$ cat config.mk
export PLATFORM = asap7
export DESIGN_NAME = friet_c_stream_pack_in
export DESIGN_NICKNAME = d
export VERILOG_FILES = /design/src/rtl/friet_c_stream_pack_in.sv
export SDC_FILE = /design/constraint.sdc
export NUM_CORES = 1
export LEC_CHECK = 0
export BUFFER_PORTS_ARGS = -buffer_cell BUFx2_ASAP7_75t_R
export CAP_MARGIN = 5
export CORE_AREA = 1 1 24.6 20.1
export CORNER = BC
export DETAILED_ROUTE_END_ITERATION = 6
export DIE_AREA = 0 0 25.6 21.1
export PLACE_DENSITY = 0.66
export RECOVER_POWER = 25
export SLEW_MARGIN = 20
export SYNTH_ARGS = -nofsm -noshare
export SYNTH_HDL_FRONTEND = slang
export SYNTH_SLANG_ARGS = --single-unit
$ cat constraint.sdc
# times in ps, capacitances in fF
create_clock -name clk -period 600 [get_ports clk]
set_input_delay 30 -clock clk [delete_from_list [all_inputs] [get_ports clk]]
set_output_delay 30 -clock clk [all_outputs]
set_load 0.5 [all_outputs]
$ cat src/rtl/friet_c_stream_pack_in.sv
// Packs byte-sized input words into wide output blocks; a message end pads the
// block with zero words, and a two-stage fill/output structure keeps one word per cycle.
module friet_c_stream_pack_in #(
    parameter int DIN_WIDTH       = 32,
    parameter int DIN_SIZE_WIDTH  = 2,
    parameter int DOUT_WIDTH      = 128,
    parameter int DOUT_SIZE_WIDTH = 4
) (
    input  logic                       clk,
    input  logic                       rst,
    input  logic [DIN_WIDTH-1:0]       din,
    input  logic [DIN_SIZE_WIDTH:0]    din_size,
    input  logic                       din_last,
    input  logic                       din_valid,
    output logic                       din_ready,
    output logic [DOUT_WIDTH-1:0]      dout,
    output logic [DOUT_SIZE_WIDTH:0]   dout_size,
    output logic                       dout_last,
    output logic                       dout_valid,
    input  logic                       dout_ready,
    output logic [DOUT_SIZE_WIDTH-DIN_SIZE_WIDTH:0] fill_words,
    output logic                       out_occupied
);
    localparam int N  = DOUT_WIDTH / DIN_WIDTH;
    localparam int W  = DOUT_SIZE_WIDTH - DIN_SIZE_WIDTH;
    localparam int NB = DIN_WIDTH / 8;

    logic [DOUT_WIDTH-1:0]      fill_buf_reg, fill_buf_next;
    logic [DOUT_SIZE_WIDTH:0]   fill_bytes_reg, fill_bytes_next;
    logic [W:0]                 fill_words_reg, fill_words_next;
    logic                       fill_last_reg, fill_last_next;
    logic [DOUT_WIDTH-1:0]      out_buf_reg, out_buf_next;
    logic [DOUT_SIZE_WIDTH:0]   out_size_reg, out_size_next;
    logic                       out_last_reg, out_last_next;
    logic                       out_valid_reg, out_valid_next;

    logic [DIN_WIDTH-1:0]       din_masked;
    logic [DOUT_SIZE_WIDTH:0]   din_size_ext;
    logic                       fill_full, transfer, out_hs, in_hs;

    genvar gi;
    generate
        for (gi = 0; gi < NB; gi++) begin : g_mask
            assign din_masked[8*gi +: 8] =
                (din_size > (DIN_SIZE_WIDTH+1)'(gi)) ? din[8*gi +: 8] : 8'h00;
        end
    endgenerate

    assign din_size_ext = {{W{1'b0}}, din_size};
    assign fill_full    = (fill_words_reg == (W+1)'(N));
    assign out_hs       = out_valid_reg & dout_ready;
    assign transfer     = fill_full & (~out_valid_reg | dout_ready);
    // Gated by rst so the handshake drops the instant reset is asserted.
    assign din_ready    = ~rst & ((~fill_last_reg & ~fill_full) | transfer);
    assign in_hs        = din_valid & din_ready;

    always_comb begin
        fill_buf_next   = fill_buf_reg;
        fill_bytes_next = fill_bytes_reg;
        fill_words_next = fill_words_reg;
        fill_last_next  = fill_last_reg;
        if (in_hs) begin
            if (transfer) begin
                // The accepted word starts the freshly cleared fill stage.
                fill_buf_next   = {din_masked, {(DOUT_WIDTH-DIN_WIDTH){1'b0}}};
                fill_words_next = (W+1)'(1);
                fill_bytes_next = din_size_ext;
            end else begin
                fill_buf_next   = {din_masked, fill_buf_reg[DOUT_WIDTH-1:DIN_WIDTH]};
                fill_words_next = fill_words_reg + (W+1)'(1);
                fill_bytes_next = fill_bytes_reg + din_size_ext;
            end
            fill_last_next = din_last;
        end else if (transfer) begin
            fill_buf_next   = '0;
            fill_bytes_next = '0;
            fill_words_next = '0;
            fill_last_next  = 1'b0;
        end else if (fill_last_reg && !fill_full) begin
            fill_buf_next   = {{DIN_WIDTH{1'b0}}, fill_buf_reg[DOUT_WIDTH-1:DIN_WIDTH]};
            fill_words_next = fill_words_reg + (W+1)'(1);
        end
    end

    always_comb begin
        out_buf_next   = out_buf_reg;
        out_size_next  = out_size_reg;
        out_last_next  = out_last_reg;
        out_valid_next = out_valid_reg;
        if (transfer) begin
            out_buf_next   = fill_buf_reg;
            out_size_next  = fill_bytes_reg;
            out_last_next  = fill_last_reg;
            out_valid_next = 1'b1;
        end else if (out_hs) begin
            out_valid_next = 1'b0;
        end
    end

    always_ff @(posedge clk or posedge rst) begin
        if (rst) begin
            fill_buf_reg   <= '0;
            fill_bytes_reg <= '0;
            fill_words_reg <= '0;
            fill_last_reg  <= 1'b0;
            out_buf_reg    <= '0;
            out_size_reg   <= '0;
            out_last_reg   <= 1'b0;
            out_valid_reg  <= 1'b0;
        end else begin
            fill_buf_reg   <= fill_buf_next;
            fill_bytes_reg <= fill_bytes_next;
            fill_words_reg <= fill_words_next;
            fill_last_reg  <= fill_last_next;
            out_buf_reg    <= out_buf_next;
            out_size_reg   <= out_size_next;
            out_last_reg   <= out_last_next;
            out_valid_reg  <= out_valid_next;
        end
    end

    assign dout         = out_buf_reg;
    assign dout_size    = out_size_reg;
    assign dout_last    = out_last_reg;
    assign dout_valid   = out_valid_reg;
    assign out_occupied = out_valid_reg;
    assign fill_words   = fill_words_reg;
endmodule
Yosys cells after proc, flatten, opt, wreduce, memory -nomap -nowiden

Index checks and enable logic that the tools add are counted.

Register bits after elaboration: 272
Bits of input ports: 40
Output and inout bits: 140
Word-level logic and storage cells: 50

Add/sub/neg operators: 2
$lt $le $gt $ge: 4
Eq/ne operators: 1
Multiplexer cells: 19
Bitwise operators: 11
Reduce and logical (&&, ||, !) cells: 5

Operator list:

| kind                  | count |
|---|---|
| $mux W128             | 3 |
| $mux W96              | 1 |
| $mux W8               | 4 |
| $mux W5               | 3 |
| $mux W3               | 4 |
| $gt A3 B1 Y1 const B  | 2 |
| $gt A3 B2 Y1 const B  | 2 |
| $add A5 B3 Y5         | 1 |
| $and A1 B1 Y1         | 5 |
| $mux W1               | 4 |
| $not A1 Y1            | 4 |
| $reduce_bool A2 Y1    | 2 |
| $add A3 B1 Y3 const B | 1 |
| $eq A3 B3 Y1 const B  | 1 |
| $reduce_bool A3 Y1    | 1 |
| $or A1 B1 Y1          | 2 |
| $logic_and A1 B1 Y1   | 1 |
| $logic_not A1 Y1      | 1 |

Longest topological paths before layout

Gate-level depths: netlist of run 1.

Depth after elaboration: 7
Depth in mapped cells: 8
Mapped depth without buffers: 7

Worst setup path after synthesis of run 1

Ideal clock, no wire load.

Kind: input to register
Start: input rst
End: register fill_bytes_reg[3]
Setup time: 14.7 ps
Data arrival time: 471.8 ps
Required time: 585.3 ps
Slack: 113.5 ps
Stages: 6
Path buffers: 1
Cell sequence: INVx2 -> AND5x1 -> AO21x1 -> BUFx3 -> AND3x1 -> OA21x2

Longest elaborated chain between the ends: 4
Elaborated cells on any way between the ends: 5
Classes of those cells: 1 x mux; 3 x bitwise; 1 x reduce/logical

RTL lines:

| element                                              | RTL line | source |
|---|---|---|
| from (decl)                                          | 10       | `input logic rst,` |
| $not A1 Y1 (*)                                       | 54       | `assign din_ready = ~rst & ((~fill_last_reg & ~fill_full) \| transfer);` |
| $and A1 B1 Y1 (*)                                    | 54       |  |
| $and A1 B1 Y1 (*)                                    | 55       | `assign in_hs = din_valid & din_ready;` |
| $mux W5 / $reduce_bool A2 Y1 (equally long branches) | n/a      |  |
| to (signal assigned)                                 | 112      | `fill_bytes_reg <= fill_bytes_next;` |
| to (decl)                                            | 29       | `logic [DOUT_SIZE_WIDTH:0] fill_bytes_reg, fill_bytes_next;` |

Every way passes the cells marked *; elsewhere a longest branch is shown, timed or not.
A chain may end at the register's enable or synchronous reset.

Final worst setup path of run 1

Start: register out_valid_reg, in the netlist dout_valid
End: register out_buf_reg[16], in the netlist dout[16]

Longest elaborated chain between the ends: 3

RTL lines:

| element                | RTL line | source |
|---|---|---|
| from (decl)            | 35       | `logic out_valid_reg, out_valid_next;` |
| from (signal assigned) | 118      | `out_valid_reg <= out_valid_next;` |
| $not A1 Y1             | 52       | `assign transfer = fill_full & (~out_valid_reg \| dout_ready);` |
| $or A1 B1 Y1           | 52       |  |
| $and A1 B1 Y1          | 52       |  |
| to (signal assigned)   | 115      | `out_buf_reg <= out_buf_next;` |
| to (decl)              | 32       | `logic [DOUT_WIDTH-1:0] out_buf_reg, out_buf_next;` |

Every way passes these cells.

==> results of run 1 <==
## metal layers
metal  up-vias  part of all wire
M6           0                 0
M1        3955                 -
M7           -                 0
M4         128             0.096
M5           0             0.030
M2        6446              0.42
M3         659              0.46
## area by class of cell
cell class / instances / area [um^2]
fillers: 2236 / 241
flip-flops and latches: 272 / 103
multi-input cells: 446 / 50.1
repair buffers: 270 / 20.3
tie cells: 272 / 11.9
inverters: 177 / 7.81
clock buffers: 24 / 6.09
well taps: 140 / 4.08
clock inverters: 4 / 0.569
## synthesized netlist by cell type, types with 3 or more instances
cell type / number
DFFASRHQNx1: 272
AO32x1: 33
BUFx2: 62
OA21x2: 39
AOI21x1: 101
BUFx4f: 5
BUFx3: 6
INVx1: 175
AND2x2: 6
AND3x1: 102
OR2x2: 3
OAI22x1: 96
NAND2x1: 4
AO21x1: 42
## where the power goes
part	switching, uW	internal, uW	leakage [uW]	total (uW)
registers	277	1070	0.0304	1340
clock network	239	285	0.00621	524
logic	583	554	0.0437	1140
## worst max-delay path, cell delays in order (launching register included)
cell	delay [ps]
DFFASRHQNx1	43
OR2x4	46
NAND2x2	137
BUFx6f	40
AOI21x1	15
## timing repair
item	CTS	global route
hold endpoints to repair	37	0
endpoints found under the setup margin	0	0
hold buffers	81	0
## stage by stage
step / setup WS, ps / utilization / hold slack (ps)
floorplan: 114 / - / 31.9
global placement: 248 / 0.430 / 38.0
detailed placement: 243 / 0.430 / 37.9
CTS: 228 / 0.458 / 0.522
global route: 171 / 0.458 / 1.19
finish: 165 / 0.458 / -6.72
## how the worst max path moves through the flow
stage	cells past startpoint	to	from
6_report	4	dout[16]	dout_valid
5_1_grt	5	fill_buf_reg[123]	dout_valid
4_1_cts	5	fill_buf_reg[121]	dout_valid
3_5_place_dp	5	fill_buf_reg[0]	dout_valid
3_3_place_gp	4	fill_buf_reg[110]	dout_valid
2_1_floorplan	6	fill_bytes_reg[3]	rst
## logic make-up after synthesis
group,count (synthesis),share of synthesized area
flip-flops,272,0.618
other,1,0.000262
AND/OR/NAND/NOR,125,0.0670
buffers and inverters,252,0.0821
AO/OA/AOI/OAI,316,0.227
adder cells (fa/ha/maj),3,0.00323
XOR/XNOR,2,0.00192
==> out/summary.txt, run 1 <==
status -> complete, but fails checks
failing checks -> negative hold slack, max-capacitance violations, max-slew violations
WL final -> 3660 um
H-tree Lvls -> 1
DRC -> 0
first-pass GRT wire length -> 5690 um
area grow syn2layout -> 22.3%
M3 WL post-DR -> 1680 um
port bufs -> 179
post-route cell area -> 204 um^2
worst-path fanout max -> 89
critical path class -> flip-flop to flip-flop
cts bufs inserted -> 16
syn avg cell area -> 0.172 um^2
M4 wire len -> 353 um
drt pass-1 iters -> 4
Final period util -> 0.726
ANT cells -> 0
Vert. Die Dim -> 21.1 um
Post-CTS Setup Bufs -> 0
Final Non-Filler Cells -> 1605
RSZ-0062 raised after global routing -> no
Max Fclk -> 2300 MHz
library cells used by synthesis -> 31
Die Span X -> 25.6 um
nets -> 1497
clock sink count -> 272
Yosys top cell area share -> 0.618
clk_skew -> 6.24 ps
Slew headroom -> -0.135
Detailed Place HPWL -> 2450 um
# rows -> 70
M4 Usage GRT -> 0.0207
IO Pins -> 180
Via density -> 6.97
Static Leak -> 0.0803 uW
P per Cell Area -> 14700 nW/um^2
synth top area cells -> DFFASRHQNx1, OAI22x1, AOI21x1, AND3x1, INVx1
Final ANT Viol Nets -> 0
grt peak-use layer -> M2
post-synth top area cell -> DFFASRHQNx1
Max Slew Vio Count -> 106
RePlAce Congestion -> 0.544
clock-pin slew on the worst setup and hold paths -> 16 ps
Synth warnings -> 1
r2r worst-path depth -> 4
Final Power -> 3010 uW
worst hold margin -> -6.72 ps
clk root buf -> BUFx8
1st-iter DRT viols -> 345
CTS tree -> built
Worst-Margin Slew -> 363 ps
worst reg2reg setup slack -> 165 ps
placed cells -> 1495
core area -> 445 um^2
Required @ worst endpoint -> 655 ps
maximum vdd drop -> 0.00530 V
setup TNS -> 0 ps
total gr overflow -> 0
Post-Synthesis Cells -> 971
sequential area share after synthesis -> 0.618
die area -> 540 um^2
Routed wire per std cell -> 2.28 um
most frequent cells in the layout -> DFFASRHQNx1, TIEHIx1, BUFx2, INVx1
Mapped Area -> 167 um^2
Initial Util -> 0.375
share of cells above drive strength 1 -> 0.244
Hold Violations, Final -> 2
Max Cap Viol -> 1
via count -> 11200
Hold Crit Class -> input pin to async pin
post-cts sizing count -> 0
Period minus WS final -> 435 ps
ys flop type -> DFFASRHQNx1
Skew-Pair Late Insertion Delay -> 65 ps
Crit Reg-Reg Startpoint -> dout_valid
vias in the first global route -> 10100
ys async rst share -> 1.00
Seq cells post-synth -> 272
Critical Path End Type -> flip-flop
Critical Path AT -> 490 ps
# setup viols final -> 0
RR Endpoint -> dout[16]
M2 WL -> 1520 um
M3 Resource Use GR -> 0.146
buffer depth of the longest clock path -> 3
Startpoint Class -> flip-flop
pin count of the biggest net entering global routing -> 123
total track usage -> 0.0809
Placement Cell Area -> 191 um^2
M2 Resource Use GR -> 0.220
Power figures use the tool's default switching activity.
==> run 2: changes to the inputs <==
ABC_AREA = 1   (was not set)
CORE_AREA = 1 1 27.2 22.2   (was 1 1 24.6 20.1)
DIE_AREA = 0 0 28.2 23.2   (was 0 0 25.6 21.1)
PLACE_DENSITY = 0.65   (was 0.66)
clock period = 435 ps   (was 600 ps; I/O delays follow)
==> run 2 against run 1 <==
The flow finishes with violations (negative hold slack). Sequential cell count stayed put. First-iteration DRC count is 9.6% higher. Design area is 20% higher. Combinational power is 47% higher. Count of clock-buffer cells in the layout is 6 lower. Via count is 16% higher. Final cell count is 33% higher. Die area is 21% higher. Synthesized cell count is 48% higher. Routed wire length is 7.7% higher. Critical endpoint is now dout[25].
==> out/summary.txt, run 2 <==
status -> complete, but fails checks
failing checks -> negative hold slack
vias in the first global route -> 12400 (+22%)
IO Pins -> 180 (unchanged)
worst reg2reg setup slack -> 135 ps (-30 ps)
Final period util -> 0.690 (-0.0360)
Yosys top cell area share -> 0.501 (-0.118)
ANT cells -> 0 (unchanged)
maximum vdd drop -> 0.00657 V (+24%)
CTS tree -> built
Hold Crit Class -> input pin to async pin
Max Cap Viol -> 0 (-1)
CP Cell Sequence -> NAND2x2, NOR2x2, NAND2x2, BUFx6f, NOR2x1, AO21x1
Hold Violations, Final -> 1 (-1)
Worst path slowest cell -> DFFASRHQNx1
P per Cell Area -> 15900 nW/um^2 (+7.7%)
Max Fclk -> 3330 MHz (+45%)
ys flop type -> DFFASRHQNx1
critical path class -> flip-flop to flip-flop
post-synth top area cell -> DFFASRHQNx1
worst hold margin -> -0.257 ps (+6.46 ps)
worst-path fanout max -> 65 (-27%)
ys async rst share -> 1.00 (unchanged)
share of cells above drive strength 1 -> 0.186 (-0.0589)
DRC -> 0 (unchanged)
switching share of power -> 0.424 (+0.0580)
Worst path most repeated cell -> NAND2x2
area grow syn2layout -> 19.2%
Synth warnings -> 1 (unchanged)
simple-gate share of the synthesized area -> 0.257 (+0.190)
core area -> 550 um^2 (+24%)
complex-gate fraction of the synthesized area -> 0.144 (-0.0834)
Post-Synthesis Cells -> 1440 (+48%)
largest family of logic cells by synthesized area -> simple AND/OR/NAND/NOR gates
Via density -> 6.04 (-13%)
H-tree Lvls -> 1 (unchanged)
first-pass GRT wire length -> 6400 um (+12%)
Routed wire per std cell -> 1.84 um (-19%)
RR Endpoint -> dout[25]
Clock power frac -> 0.180 (+0.006)
clock-pin slew on the worst setup and hold paths -> 13 ps (-2 ps)
cts bufs inserted -> 16 (unchanged)
clk_skew -> 6.06 ps (-0.177 ps)
M2 WL -> 1760 um (+16%)
Final ANT Viol Nets -> 0 (unchanged)
drt pass-1 iters -> 4 (unchanged)
Detailed Place HPWL -> 2730 um (+11%)
Startpoint Class -> flip-flop
xor and xnor area share after synthesis -> 0.00312 (+0.00119)
Period minus WS final -> 300 ps (-135 ps)
total gr overflow -> 0 (unchanged)
Seq cells post-synth -> 272 (unchanged)
nets -> 1978 (+32%)
setup TNS -> 0 ps (unchanged)
RePlAce Congestion -> 0.546 (+0.37%)
sequential power share -> 0.389 (-0.058)
M4 wire len -> 246 um (-30%)
Static Leak -> 0.110 uW (+37%)
1st-iter DRT viols -> 378 (+9.6%)
Crit Reg-Reg Startpoint -> fill_words[0]
most common cell in the netlist -> DFFASRHQNx1
CP max stage delay -> 62 ps (-75 ps)
RSZ-0062 raised after global routing -> no
via count -> 12900 (+16%)
synth top area cells -> DFFASRHQNx1, NOR2x1, OAI21x1, NAND3x1, NAND2x1
port bufs -> 179 (unchanged)
Worst-Margin Slew -> 280 ps (-82.9 ps)
total track usage -> 0.0737 (-0.00721)
Required @ worst endpoint -> 493 ps (-162 ps)
buffer depth of the longest clock path -> 3 (unchanged)
Worst path top cell family by delay -> simple AND/OR/NAND/NOR gates
combinational fraction of design power -> 0.431 (+0.053)
Mapped Area -> 206 um^2 (+23%)
Int Power -> 2240 uW (+18%)
Skew-Pair Late Insertion Delay -> 66 ps (+2 ps)
pin count of the biggest net entering global routing -> 99 (-20%)
die area -> 654 um^2 (+21%)
Max Slew Vio Count -> 0 (-100%)
sequential area share after synthesis -> 0.501 (-0.118)
library cells used by synthesis -> 24 (-23%)
M3 WL post-DR -> 1810 um (+8.0%)
Slew headroom -> 0.124 (+0.259)
# rows -> 78 (+11%)
Vert. Die Dim -> 23.2 um (+10%)
clk root buf -> BUFx8
# setup viols final -> 0 (unchanged)
commonest cells in the netlist -> DFFASRHQNx1, INVx1, NOR2x1
clock sink count -> 272 (unchanged)
register area -> 103 um^2 (unchanged)
Die Span X -> 28.2 um (+10%)
most frequent cells in the layout -> DFFASRHQNx1, TIEHIx1, BUFx2, INVx1, NOR2x1
Critical Path AT -> 358 ps (-132 ps)
Critical Path End Type -> flip-flop
adder-cell share of the synthesized area -> 0.00198 (-0.00125)
final worst slack -> 135 ps (-29.6 ps)
Sw Pwr -> 1650 uW (+50%)
Initial Util -> 0.374 (-0.000684)
area of the multi-input gates -> 83.5 um^2 (+67%)
post-cts sizing count -> 0 (unchanged)
worst path bufs/invs -> 1 (unchanged)
WL final -> 3940 um (+7.7%)
syn avg cell area -> 0.143 um^2 (-17%)
filler cell count -> 2805 (+25%)
DP Worst Slack -> 154 ps (-89.0 ps)
r2r worst-path depth -> 6 (+2)
## run 2: cell count changes after synthesis, sizes merged, moves of 20 or more
cell,delta
AO21,+94
OAI21,+139
NAND2,+145
AOI21,-96
AND3,-103
AO32,-33
OAI22,-96
NOR2,+253
NAND3,+97
OA21,-31
INV,+84
BUF,+20
## run 2: tightest hold or removal path, delay by kind of cell
family | cells | cell delay, ps
buffers and inverters | 5 | 70
## run 2: power groups by stage
stage               Combinational, uW  Sequential (uW)  Clock (uW)
finish                           1680             1510         702
global route                     1780             1540         744
CTS                              1700             1520         717
detailed placement               1670             1540           0
global placement                 1660             1540           0
floorplan                        1390             1500           0
## run 2: stage by stage
stage / std cells / area [um^2] / hold WS, ps / utilization / power (uW)
4_1_cts: 2142 / 246 / 0.172 / 0.446 / 3930
3_5_place_dp: 2025 / 233 / 39.1 / 0.422 / 3210
3_3_place_gp: 2025 / 233 / 38.7 / 0.422 / 3200
6_report: 2142 / 245 / -0.257 / 0.446 / 3890
5_1_grt: 2142 / 245 / 3.02 / 0.446 / 4060
2_1_floorplan: 1711 / 218 / 24.2 / - / 2880
## run 2: cells by family after synthesis
| family | after synthesis |
|---|---|
| adders and majority gates | 2 |
| buffers and inverters | 356 |
| DFF | 272 |
| AOI/OAI and AO/OA | 289 |
| other | 1 |
| and+or+nand+nor | 516 |
| xor gates and xnor gates | 4 |
## run 2: area by class of cell
class                           instances  share of cell area
Tie cell                              272              0.0485
Multi-Input combinational cell        811               0.340
Timing Repair Buffer                  302              0.0946
Tap cell                              196              0.0233
Inverter                              261              0.0469
Clock inverter                         10             0.00523
Clock buffer                           18              0.0211
Sequential cell                       272               0.420
## run 2: routing by layer
layer / GRT usage / part of all wire / vias up
M1: - / - / 5076
M2: 0.192 / 0.45 / 7266
M3: 0.140 / 0.46 / 468
M4: 0.0174 / 0.062 / 130
M5: 0.0134 / 0.031 / 0
M6: 0 / 0 / 0
M7: 0 / 0 / -
## run 2: timing repair
item	CTS	global route
hold buffers	89	0
hold endpoints to repair	101	0
setup endpoints to repair	0	0
setup buffers	0	0
## run 2: how the worst max path moves through the flow
stage | start | slack (ps) | endpoint | depth (start not counted)
2_1_floorplan | rst | 77 | fill_buf_reg[100] | 6
5_1_grt | fill_words[0] | 124 | dout[25] | 6
6_report | fill_words[0] | 135 | dout[25] | 6
3_3_place_gp | rst | 160 | fill_buf_reg[26] | 7
3_5_place_dp | fill_words[1] | 154 | fill_buf_reg[61] | 6
4_1_cts | fill_words[1] | 146 | fill_buf_reg[60] | 6
